`src/rtl/fetch_queue.sv`:
```
// Fetch stage: owns the PC, reads the async instruction memory, and queues {pc, inst} to decode.
// Optional static backward-taken branch prediction when FETCH_QUEUE_BTFN_EN is defined.
module fetch_queue #(
  parameter int unsigned DEPTH    = 4,
  parameter logic [31:0] RESET_PC = 32'h0
) (
  input  logic                     clk,
  input  logic                     reset,
  output logic [31:0]              imem_pc,
  input  logic [31:0]              imem_inst,
  input  logic                     redirect_valid,
  input  logic [31:0]              redirect_pc,
  input  logic                     dec_ready,
  output logic                     dec_valid,
  output logic [31:0]              dec_pc,
  output logic [31:0]              dec_inst,
  output logic                     dec_pred_taken,
  output logic [$clog2(DEPTH):0]   fq_count
);

  localparam int unsigned PTR_W = $clog2(DEPTH);
  localparam logic [PTR_W:0] FULL = DEPTH[PTR_W:0];

  logic [31:0]      pc;
  logic [PTR_W-1:0] rd_ptr;
  logic [PTR_W-1:0] wr_ptr;
  logic [PTR_W:0]   count;
  logic [31:0]      pc_mem   [DEPTH];
  logic [31:0]      inst_mem [DEPTH];

  logic        pop;
  logic        push;
  logic [31:0] next_pc;

  always_comb begin
    pop  = (count != '0) & dec_ready & ~redirect_valid;
    push = ~redirect_valid & ((count != FULL) | pop);
  end

`ifdef FETCH_QUEUE_BTFN_EN
  logic        pred;
  logic        pred_mem [DEPTH];
  logic [31:0] b_imm;

  // B-type with sign bit set means a backward branch: predict taken.
  always_comb begin
    b_imm   = {{19{imem_inst[31]}}, imem_inst[31], imem_inst[7],
               imem_inst[30:25], imem_inst[11:8], 1'b0};
    pred    = (imem_inst[6:0] == 7'b1100011) & imem_inst[31];
    next_pc = pred ? (pc + b_imm) : (pc + 32'd4);
  end

  always_ff @(posedge clk or posedge reset) begin
    if (reset) begin
      for (int unsigned i = 0; i < DEPTH; i++) pred_mem[i] <= 1'b0;
    end else if (push) begin
      pred_mem[wr_ptr] <= pred;
    end
  end

  assign dec_pred_taken = pred_mem[rd_ptr];
`else
  always_comb begin
    next_pc = pc + 32'd4;
  end

  assign dec_pred_taken = 1'b0;
`endif

  always_ff @(posedge clk or posedge reset) begin
    if (reset) begin
      pc     <= RESET_PC;
      rd_ptr <= '0;
      wr_ptr <= '0;
      count  <= '0;
      for (int unsigned i = 0; i < DEPTH; i++) begin
        pc_mem[i]   <= '0;
        inst_mem[i] <= '0;
      end
    end else if (redirect_valid) begin
      pc     <= redirect_pc & ~32'h3;
      rd_ptr <= '0;
      wr_ptr <= '0;
      count  <= '0;
    end else begin
      if (push) begin
        pc_mem[wr_ptr]   <= pc;
        inst_mem[wr_ptr] <= imem_inst;
        wr_ptr           <= wr_ptr + 1'b1;
        pc               <= next_pc;
      end
      if (pop) rd_ptr <= rd_ptr + 1'b1;
      if (push && !pop)      count <= count + 1'b1;
      else if (pop && !push) count <= count - 1'b1;
    end
  end

  // Head storage drives decode directly; no path from dec_ready to dec_*.
  assign imem_pc   = pc;
  assign dec_valid = (count != '0);
  assign dec_pc    = pc_mem[rd_ptr];
  assign dec_inst  = inst_mem[rd_ptr];
  assign fq_count  = count;

endmodule

```
`config.mk`:
```
export PLATFORM = ihp-sg13g2
export DESIGN_NAME = fetch_queue
export DESIGN_NICKNAME = d
export VERILOG_FILES = /design/src/rtl/fetch_queue.sv
export SDC_FILE = /design/constraint.sdc
export NUM_CORES = 1
export LEC_CHECK = 0
export ABC_AREA = 1
export BUFFER_PORTS_ARGS = -buffer_cell sg13g2_buf_2
export CAP_MARGIN = 20
export CORE_ASPECT_RATIO = 1.5
export CORE_MARGIN = 24
export CORE_UTILIZATION = 45
export DETAILED_ROUTE_END_ITERATION = 7
export PLACE_DENSITY = 0.66
export SYNTH_ARGS = -nofsm -noshare
export SYNTH_HDL_FRONTEND = slang
export SYNTH_SLANG_ARGS = --single-unit
```
`constraint.sdc`:
```
create_clock -name clk -period 5.91 [get_ports clk]
set_clock_uncertainty 0.2 [all_clocks]
set_input_delay 1.182 -clock clk [delete_from_list [all_inputs] [get_ports clk]]
set_output_delay 1.182 -clock clk [all_outputs]
set_load 0.05 [all_outputs]
```
==> flow_summary_export.csv, run 1 <==
group,metric,value,unit
status,status,"completed",
setup_path,worstPathCellList,"inv_1 -> buf_1 -> buf_1 -> buf_1 -> buf_1 -> buf_1 -> nand2_1 -> a22oi_1 -> buf_2",
synth,yosysWarnings,1,
synth,synth_cell_type_count,23,
finish,n_fill_cell,2862,
setup_path,crit_path_end_kind,"primary output",
setup_path,worstPathRequired,4.53,ns
finish,fin_util,53.9,%
cts,path_clk_slew,0.02,ns
routing,via_per_inst,6.33,
synth,synth_most_common_cell,"nand2_1",
worst_hold_path,min_path_type,"flop to flop",
finish,antenna_cells,0,
cts,postCtsResizedCells,0,
cts,cts_buffers,45,
timing,fanout_violations,0,
setup_path,critPathSlowestCell,"dfrbpq_1",
setup_path,critPathMostFrequentCell,"buf_1",
cts,htreeDepth,3,
power_and_ir_drop,vdd_drop_max,0.00439,V
synth,synth_ff_type,"dfrbpq_1",
placement,place.gp.congestion,0.559,
finish,finalNetCount,1825,
timing,final-setup-viol-count,0,
placement,io_buffers,161,
synth,ys_seq_area_share,58.8,%
synth,synth_common_cells,"nand2_1 (417), dfrbpq_1 (285), o21ai_1 (268)",
timing,rsz0062_at_grt,"no",
routing,drtAntennaViolNets,0,
die,dieArea,0.0776,mm^2
die,start_util,46.0,%
setup_path,cpPeakStageDelay,0.24,ns
finish,drive_above_1_share,13.2,%
routing,vias,11100,
timing,setup_ws,2.47,ns
timing,fmax,291,MHz
power_and_ir_drop,p_leak,1660,nW
cts,clock-sinks,285,
synth,ys_ff_latch,285,
die,die_x,236,um
synth,synth_area_leaders,"dfrbpq_1 (59%), nand2_1 (13%), o21ai_1 (10%)",
finish,finalNonFillerCells,1760,
cts,max-clock-path-buffers,3,
die,core,0.0517,mm^2
synth,synthDominantCellAreaShare,58.8,%
global_route,grt_pass1_wl,78.3,mm
setup_path,setup.worst_path.class,"flop to primary output",
cts,clk-insertion-delay-late,0.31,ns
cts,postCtsSetupBuffers,0,
die,num_rows,73,
cts,cts-root-buf,"buf_8",
timing,maxSlewHeadroom,84.6,%
routing,drcViolationCount,0,
synth,postSynthAreaPerCell,16.2,um^2
global_route,overflow,0,
timing,slew_viol_final,0,
setup_path,cp.arrival,2.06,ns
placement,post-place-ws,2.31,ns
placement,hpwl,38.3,mm
global_route,grtUsageTotal,8.54,%
global_route,grt_max_degree,9,
global_route,grt_pass1_vias,11700,
routing,drt-initial-drc-count,480,
routing,drtPass1Iterations,5,
cts,cts_tree,"done",
die,ios,169,
setup_path,cp_max_fo,8,
die,die_h,329,um
finish,syn2layout_area_growth,17.2,%
timing,tns,0,ns
timing,fin_crit,3.44,ns
setup_path,crit_family,"buffers and inverters",
die,nWellTaps,0,
setup_path,cp.buffers_inverters,7,
synth,synthCells,1468,
synth,syn_area,0.0238,mm^2
synth,yosys.area.top_type,"dfrbpq_1",
timing,period_share,58.2,%
run,drv_cap,0,
timing,worst-slew-pin-transition,0.387,ns
cts,cts_hold_buf,0,
power_and_ir_drop,power.density,274,mW/mm^2
timing,hold_viol_final,0,
global_route,antenna_found_initial,0,
routing,wl_per_cell,28.6,um
setup_path,crit_path_start_kind,"flop",
placement,dpl.cell_count,1710,
routing,routed_wirelength,50.3,mm
flip-flops by register name, indices dropped and copies added, names as in the netlist:
register and flops:
inst_mem 128, pc_mem 120, imem_pc 30, fq_count 3, rd_ptr 2, wr_ptr 2
tightest hold or removal path, delay by kind of cell, from the launching register on:
kind	cells	cell delay [ns]
AO/OA/AOI/OAI	1	0.04
AND/OR/NAND/NOR	1	0.04
flip-flops	1	0.17
cell usage in the layout, fill, tap and decap left out:
cell	count
nand2_1	417
dfrbpq_1	285
o21ai_1	268
buf_1	195
buf_2	161
a21oi_1	128
a22oi_1	91
inv_1	72
buf_16	40
nand3_1	29
nor2_1	14
xnor2_1	11
nor3_2	10
buf_8	10
nand4_1	7
nand2_2	5
tielo	5
inv_2	4
nor3_1	3
inv_4	1
nor2b_1	1
nor4_1	1
nand2b_1	1
nor2_2	1
metal layers:
layer	track usage [%]	routed length (um)	up-vias	share of wire [%]
Metal2	21.1	26700	5223	53
Metal1	-	-	5762	-
Metal3	13.7	22500	160	45
Metal5	0	0	-	0
Metal4	0.152	1100	0	2.2
logic make-up (layout without fill, tap and decap cells):
family / Yosys count / in the layout / synth area share (%)
and+or+nand+nor: 489 / 489 / 15.8
AOI/OAI and AO/OA: 487 / 487 / 19.3
DFF: 285 / 285 / 58.8
buffers and inverters: 195 / 483 / 5.48
xor gates and xnor gates: 11 / 11 / 0.672
other: 1 / 5 / 0.0305
power by group:
group | switching, mW | internal (mW)
combinational | 1.37 | 0.586
sequential | 0.286 | 3.71
clock | 0.572 | 1.10
final cells by class:
| class | count | area, um^2 | share of cell area [%] |
|---|---|---|---|
| clock buffer | 50 | 2050 | 7.36 |
| sequential | 285 | 14000 | 50.1 |
| multi-input combinational | 987 | 8500 | 30.5 |
| timing repair buffer | 356 | 2880 | 10.3 |
| inverter | 77 | 432 | 1.55 |
| tie | 5 | 36.3 | 0.130 |
per-stage QoR:
step	area (um^2)	power [mW]	hold WS, ns
2_1_floorplan	23800	5.32	0.0680
3_3_place_gp	25800	5.93	0.0767
3_5_place_dp	25800	5.97	0.0810
4_1_cts	27900	7.65	0.0888
5_1_grt	27900	7.97	0.0977
6_report	27900	7.62	0.0858
final timing paths:
kind	startpoint	to	slack [ns]	depth (start not counted)
worst max-delay path	rd_ptr[0]	dec_inst[5]	2.47	9
worst min-delay path	inst_mem[126]	inst_mem[126]	0.09	2
worst max register to register	fq_count[2]	inst_mem[108]	3.34	13
worst min register to register	inst_mem[126]	inst_mem[126]	0.09	2
max in group asynchronous	reset	inst_mem[47]	3.26	7
min in group asynchronous	reset	pc_mem[56]	0.97	2
(Power assumes the default switching activity.)
==> inputs of run 2 (changes only) <==
==> constraint.sdc (replaced) <==
create_clock -name clk -period 3 [get_ports clk]
set_clock_uncertainty 0.2 [all_clocks]
set_input_delay 0.6 -clock clk [delete_from_list [all_inputs] [get_ports clk]]
set_output_delay 0.6 -clock clk [all_outputs]
set_load 0.05 [all_outputs]
==> run 2 against run 1 <==
Effect of this change:
- clock-buffer cell count stayed put
- total power is 98% higher
- register-to-register slack worse by 2.8 ns
- worst setup slack worse by 2.0 ns
- first-iteration DRC count is 12% higher
- cell area is 0.76% higher
- utilization is 0.41 points higher
- non-clock buffer count is 21 higher
- critical path depth is 2 lower
==> flow_summary_export.csv, run 2 (same netlist as run 1, synthesis figures left out) <==
group,metric,value,unit
routing,wl_per_cell,28.9,um
global_route,overflow,0,
power_and_ir_drop,power.density,536,mW/mm^2
placement,hpwl,39.5,mm
finish,final_common_cell,"nand2_1",
global_route,grt_pass1_vias,11600,
finish,final_cell_mix,"nand2_1 (417), dfrbpq_1 (285), o21ai_1 (268)",
global_route,antenna_found_initial,0,
setup_path,worstPathRequired,2.20,ns
timing,hold_viol_final,0,
finish,n_fill_cell,2918,
cts,postCtsResizedCells,0,
setup_path,critPathMostFrequentCell,"buf_1",
finish,finalNonFillerCells,1781,
finish,largest_reg_flops,128,
routing,drtPass1Iterations,4,
setup_path,cp_max_fo,8,
timing,fin_crit,2.53,ns
finish,antenna_cells,0,
global_route,grt_max_degree,9,
routing,drt-metal2-wl,27.5,mm
run,drv_cap,0,
placement,dpl.cell_count,1731,
cts,cts_hold_buf,0,
timing,period_share,84.2,%
cts,cts_tree,"done",
finish,finalNetCount,1846,
routing,wl_metal3,22.8,mm
die,nWellTaps,0,
setup_path,cp.buffers_inverters,5,
timing,tns,0,ns
cts,htreeDepth,3,
finish,largest-register,"inst_mem",
cts,cts_buffers,45,
timing,fanout_violations,0,
worst_hold_path,min_path_type,"flop to flop",
finish,multi_input_area,0.00850,mm^2
setup_path,worstPathCellList,"buf_1 -> buf_1 -> buf_1 -> buf_1 -> a21oi_1 -> a22oi_1 -> buf_2",
timing,maxSlewHeadroom,77.8,%
global_route,grt_pass1_wl,78.8,mm
setup_path,crit_path_end_kind,"primary output",
routing,drcViolationCount,0,
setup_path,cpPeakStageDelay,0.28,ns
setup_path,critPathSlowestCell,"dfrbpq_1",
finish,drive_above_1_share,13.8,%
routing,routed_wirelength,51.5,mm
power_and_ir_drop,p_leak,1630,nW
timing,slew_viol_final,0,
setup_path,crit_path_start_kind,"flop",
placement,place.gp.congestion,0.549,
cts,clk-insertion-delay-late,0.31,ns
timing,final-setup-viol-count,0,
die,die_h,329,um
setup_path,setup.worst_path.class,"flop to primary output",
setup_path,crit_family,"buffers and inverters",
die,ios,169,
cts,postCtsSetupBuffers,0,
routing,drt-initial-drc-count,536,
cts,clock-sinks,285,
die,core,0.0517,mm^2
routing,via_per_inst,6.40,
power_and_ir_drop,vdd_drop_max,0.00878,V
die,num_rows,73,
power_and_ir_drop,total_power,15.1,mW
routing,vias,11400,
routing,wl_metal4,1.13,mm
cts,path_clk_slew,0.03,ns
global_route,grtUsageTotal,8.65,%
cts,cts-root-buf,"buf_8",
die,die_x,236,um
setup_path,cp.arrival,1.73,ns
timing,rsz0062_at_grt,"no",
finish,seqCellArea,0.0140,mm^2
placement,io_buffers,161,
cts,max-clock-path-buffers,3,
die,start_util,46.0,%
die,dieArea,0.0776,mm^2
routing,drtAntennaViolNets,0,
setup_path,rrSetupSlack,0.54,ns
status,status,"completed",
timing,worst-slew-pin-transition,0.557,ns
finish,syn2layout_area_growth,18.1,%
timing,fmax,396,MHz
==> run 2: worst paths after layout <==
path                          startpoint             to  cells after the start
min in group asynchronous          reset    imem_pc[29]                      2
min reg2reg                inst_mem[100]  inst_mem[100]                      2
min                        inst_mem[100]  inst_mem[100]                      2
max                            rd_ptr[1]     dec_pc[24]                      7
max reg2reg                   imem_pc[4]    imem_pc[29]                     14
max in group asynchronous          reset     pc_mem[42]                      6
==> run 2: routing by layer <==
metal   vias to the layer above  global-route usage (%)  part of all wire (%)
Metal1                     5807                       -                     -
Metal2                     5402                    21.8                    53
Metal3                      190                    13.6                    44
Metal4                        3                       0                   2.2
Metal5                        -                       0                 0.093
==> run 2: final cells by class <==
class	instances	share of cell area, %
Inverter	77	1.55
Multi-Input combinational cell	987	30.3
Timing Repair Buffer	377	11.0
Tie cell	5	0.129
Clock buffer	50	7.31
Sequential cell	285	49.8
==> run 2: worst reg2reg max path, stage by stage (launching register included) <==
cell and delay (ns):
dfrbpq_1 0.21, inv_2 0.09, nor3_2 0.13, nand4_1 0.21, nor3_2 0.15, nand4_1 0.21
nor3_2 0.14, nand3_1 0.18, nor3_2 0.12, nand3_1 0.27, nor3_2 0.15, nand3_1 0.12
nand2_1 0.07, nand2_2 0.06, nand2_2 0.03
==> run 2: where the power goes <==
group | total, mW | internal, mW | switching, mW
Sequential | 7.87 | 7.30 | 0.572
Clock | 3.29 | 2.17 | 1.11
Combinational | 3.89 | 1.18 | 2.72
Total | 15.1 | 10.7 | 4.40
==> run 2: metrics by stage <==
stage	hold WS (ns)	cell area (um^2)	utilization [%]	setup slack [ns]
after global placement	0.0773	26000	50.4	0.583
after CTS	0.0887	28100	54.3	0.427
after floorplan	0.0680	23800	-	0.746
after global routing	0.0979	28100	54.3	0.278
after detailed placement	0.0809	26000	50.4	0.578
final	0.0856	28100	54.3	0.474
==> inputs of run 3 (changes only) <==
--- a/config.mk
+++ b/config.mk
@@ -5,7 +5,7 @@
 export SDC_FILE = /design/constraint.sdc
 export NUM_CORES = 1
 export LEC_CHECK = 0
-export ABC_AREA = 1
+export ABC_AREA = 0
 export BUFFER_PORTS_ARGS = -buffer_cell sg13g2_buf_2
 export CAP_MARGIN = 20
 export CORE_ASPECT_RATIO = 1.5
==> constraint.sdc (replaced) <==
create_clock -name clk -period 2.2 [get_ports clk]
set_clock_uncertainty 0.2 [all_clocks]
set_input_delay 0.44 -clock clk [delete_from_list [all_inputs] [get_ports clk]]
set_output_delay 0.44 -clock clk [all_outputs]
set_load 0.05 [all_outputs]
==> run 3 against run 2 <==
Effect of this change:
- cell area shrank 1.7%
- global-route usage fell by 1.2 points
- sequential power grew 22%
- sequential share of layout area increased by 0.89 points
- critical path depth shrank 4
- final cell count decreased by 35%
- routed wire length down 14%
- via count down 32%
- synthesized cell count is 39% lower
==> flow_summary_export.csv, run 3 <==
group,metric,value,unit
finish,syn2layout_area_growth,15.7,%
setup_path,rrSetupSlack,0.39,ns
timing,slew_viol_final,0,
timing,fmax,488,MHz
synth,synth_ff_type,"dfrbpq_1",
cts,htreeDepth,3,
setup_path,critPathSlowestCell,"buf_1",
finish,final_cell_mix,"dfrbpq_1 (284), mux2_1 (240), buf_2 (183)",
setup_path,worstPathRequired,1.56,ns
timing,worst-slew-pin-transition,0.411,ns
placement,io_buffers,161,
die,dieArea,0.0778,mm^2
cts,clk-insertion-delay-late,0.31,ns
routing,drtPass1Iterations,4,
synth,ys_seq_area_share,58.6,%
setup_path,crit_path_start_kind,"flop",
finish,largest_reg_flops,128,
timing,whs,0.0865,ns
power_and_ir_drop,total_power,17.1,mW
finish,n_fill_cell,2643,
power_and_ir_drop,vdd_drop_max,0.00546,V
global_route,busiest_layer,"Metal2",
cts,cts_buffers,45,
run,drv_cap,0,
setup_path,cpPeakStageDelay,0.37,ns
timing,tns,0,ns
global_route,grt_pass1_vias,8632,
cts,max-clock-path-buffers,3,
routing,drtAntennaViolNets,0,
finish,drive_above_1_share,21.9,%
die,core,0.0518,mm^2
power_and_ir_drop,p_leak,1730,nW
synth,syn_area,0.0238,mm^2
synth,synth_most_common_cell,"dfrbpq_1",
synth,postSynthAreaPerCell,26.8,um^2
cts,path_clk_slew,0.03,ns
timing,maxSlewHeadroom,83.6,%
finish,antenna_cells,0,
global_route,grt_pass1_wl,66.3,mm
placement,post-place-ws,0.220,ns
synth,ys_ff_latch,285,
synth,synthCells,889,
synth,yosys.area.top_type,"dfrbpq_1",
setup_path,cp.arrival,1.41,ns
placement,place.gp.congestion,0.505,
power_and_ir_drop,power.density,620,mW/mm^2
worst_hold_path,min_path_type,"flop to flop",
routing,vias,7710,
synth,yosysWarnings,1,
synth,synthDominantCellAreaShare,58.6,%
finish,largest-register,"inst_mem",
placement,hpwl,33.7,mm
synth,synth_common_cells,"dfrbpq_1 (285), mux2_1 (240), mux4_1 (62)",
global_route,use_metal3,11.8,%
global_route,use_metal2,18.9,%
routing,wl_per_cell,37.9,um
global_route,grt_max_degree,9,
die,num_rows,73,
cts,clock-sinks,285,
die,die_h,330,um
setup_path,worstPathCellList,"buf_1 -> mux4_1 -> buf_2",
global_route,antenna_found_initial,0,
routing,routed_wirelength,44.2,mm
routing,drt-initial-drc-count,228,
timing,fin_crit,2.05,ns
die,nWellTaps,0,
timing,hold_viol_final,0,
timing,rsz0062_at_grt,"yes",
timing,period_share,93.2,%
placement,dpl.cell_count,1116,
status,status,"completed",
cts,cts_tree,"done",
die,die_x,236,um
routing,drcViolationCount,0,
die,ios,169,
finish,finalNetCount,1231,
timing,setup_ws,0.149,ns
finish,finalNonFillerCells,1166,
cts,cts-root-buf,"buf_8",
synth,synth_cell_type_count,35,
setup_path,crit_path_end_kind,"primary output",
global_route,grtUsageTotal,7.49,%
die,start_util,46.0,%
cts,postCtsSetupBuffers,0,
setup_path,setup.worst_path.class,"flop to primary output",
timing,fanout_violations,0,
global_route,grt.metal4_usage,0,%
finish,final_common_cell,"dfrbpq_1",
routing,via_per_inst,6.61,
timing,final-setup-viol-count,0,
global_route,overflow,0,
synth,synth_area_leaders,"dfrbpq_1 (59%), mux2_1 (18%), mux4_1 (9.9%)",
setup_path,cp_max_fo,8,
## run 3: cell types whose count changed after synthesis, sizes merged, moves of 5 or more
| cell | previous run | this run |
|---|---|---|
| a21oi | 128 | 4 |
| a22oi | 91 | 0 |
| and2 | 0 | 10 |
| buf | 118 | 92 |
| inv | 77 | 7 |
| mux2 | 0 | 244 |
| mux4 | 0 | 62 |
| nand2 | 422 | 45 |
| nand3 | 29 | 15 |
| nand4 | 7 | 19 |
| nor2b | 1 | 6 |
| nor3 | 13 | 2 |
| o21ai | 268 | 35 |
| xor2 | 0 | 20 |
## run 3: where the power goes
part	total (mW)	internal (mW)	switching, mW
Sequential	9.63	9.07	0.560
Combinational	2.98	1.48	1.49
Clock	4.49	2.96	1.52
## run 3: final timing paths
| check | from | cells after the start | endpoint |
|---|---|---|---|
| setup reg to reg | imem_pc[7] | 7 | imem_pc[31] |
| min in group asynchronous | reset | 3 | pc_mem[86] |
| max in group asynchronous | reset | 5 | inst_mem[93] |
| hold / removal | pc_mem[2] | 2 | pc_mem[2] |
| setup / recovery | rd_ptr[0] | 3 | dec_inst[16] |
| hold reg to reg | pc_mem[2] | 2 | pc_mem[2] |
## run 3: per-layer routing
layer   up-vias  wire [um]
Metal1     4069          -
Metal2     3592      24400
Metal3       49      19400
Metal4        0        454
Metal5        -          0
## run 3: worst max-delay path, delay by kind of cell, from the launching register on
family | cells | cell delay (ns)
flip-flops | 1 | 0.24
buffers and inverters | 2 | 0.52
multiplexers | 1 | 0.34
## run 3: final cells by class
type	instances	area (um^2)	share of cell area (%)
sequential	285	14000	50.6
multi-input combinational	504	8790	31.9
timing repair buffer	315	2690	9.77
clock buffer	50	2050	7.44
inverter	7	43.5	0.158
tie	5	36.3	0.132
## run 3: per-stage QoR
step	utilization [%]	instance area (um^2)
3_3_place_gp	49.3	25500
5_1_grt	53.2	27600
4_1_cts	53.2	27600
2_1_floorplan	-	23900
3_5_place_dp	49.3	25500
6_report	53.2	27600
## run 3: repair_timing
action | 4_1_cts | 5_1_grt
hold buffers | 0 | 0
resized for setup | 0 | 1
setup endpoints to repair | 0 | 9
## run 3: cell families (layout without fill, tap and decap cells)
| logic type | after synthesis | after routing | synth area share, % |
|---|---|---|---|
| AOI/OAI and AO/OA | 41 | 41 | 1.61 |
| DFF | 285 | 285 | 58.6 |
| and+or+nand+nor | 127 | 127 | 4.91 |
| muxes | 306 | 306 | 28.5 |
| buffers and inverters | 99 | 372 | 4.50 |
| xor gates and xnor gates | 30 | 30 | 1.83 |
| other | 1 | 5 | 0.0305 |
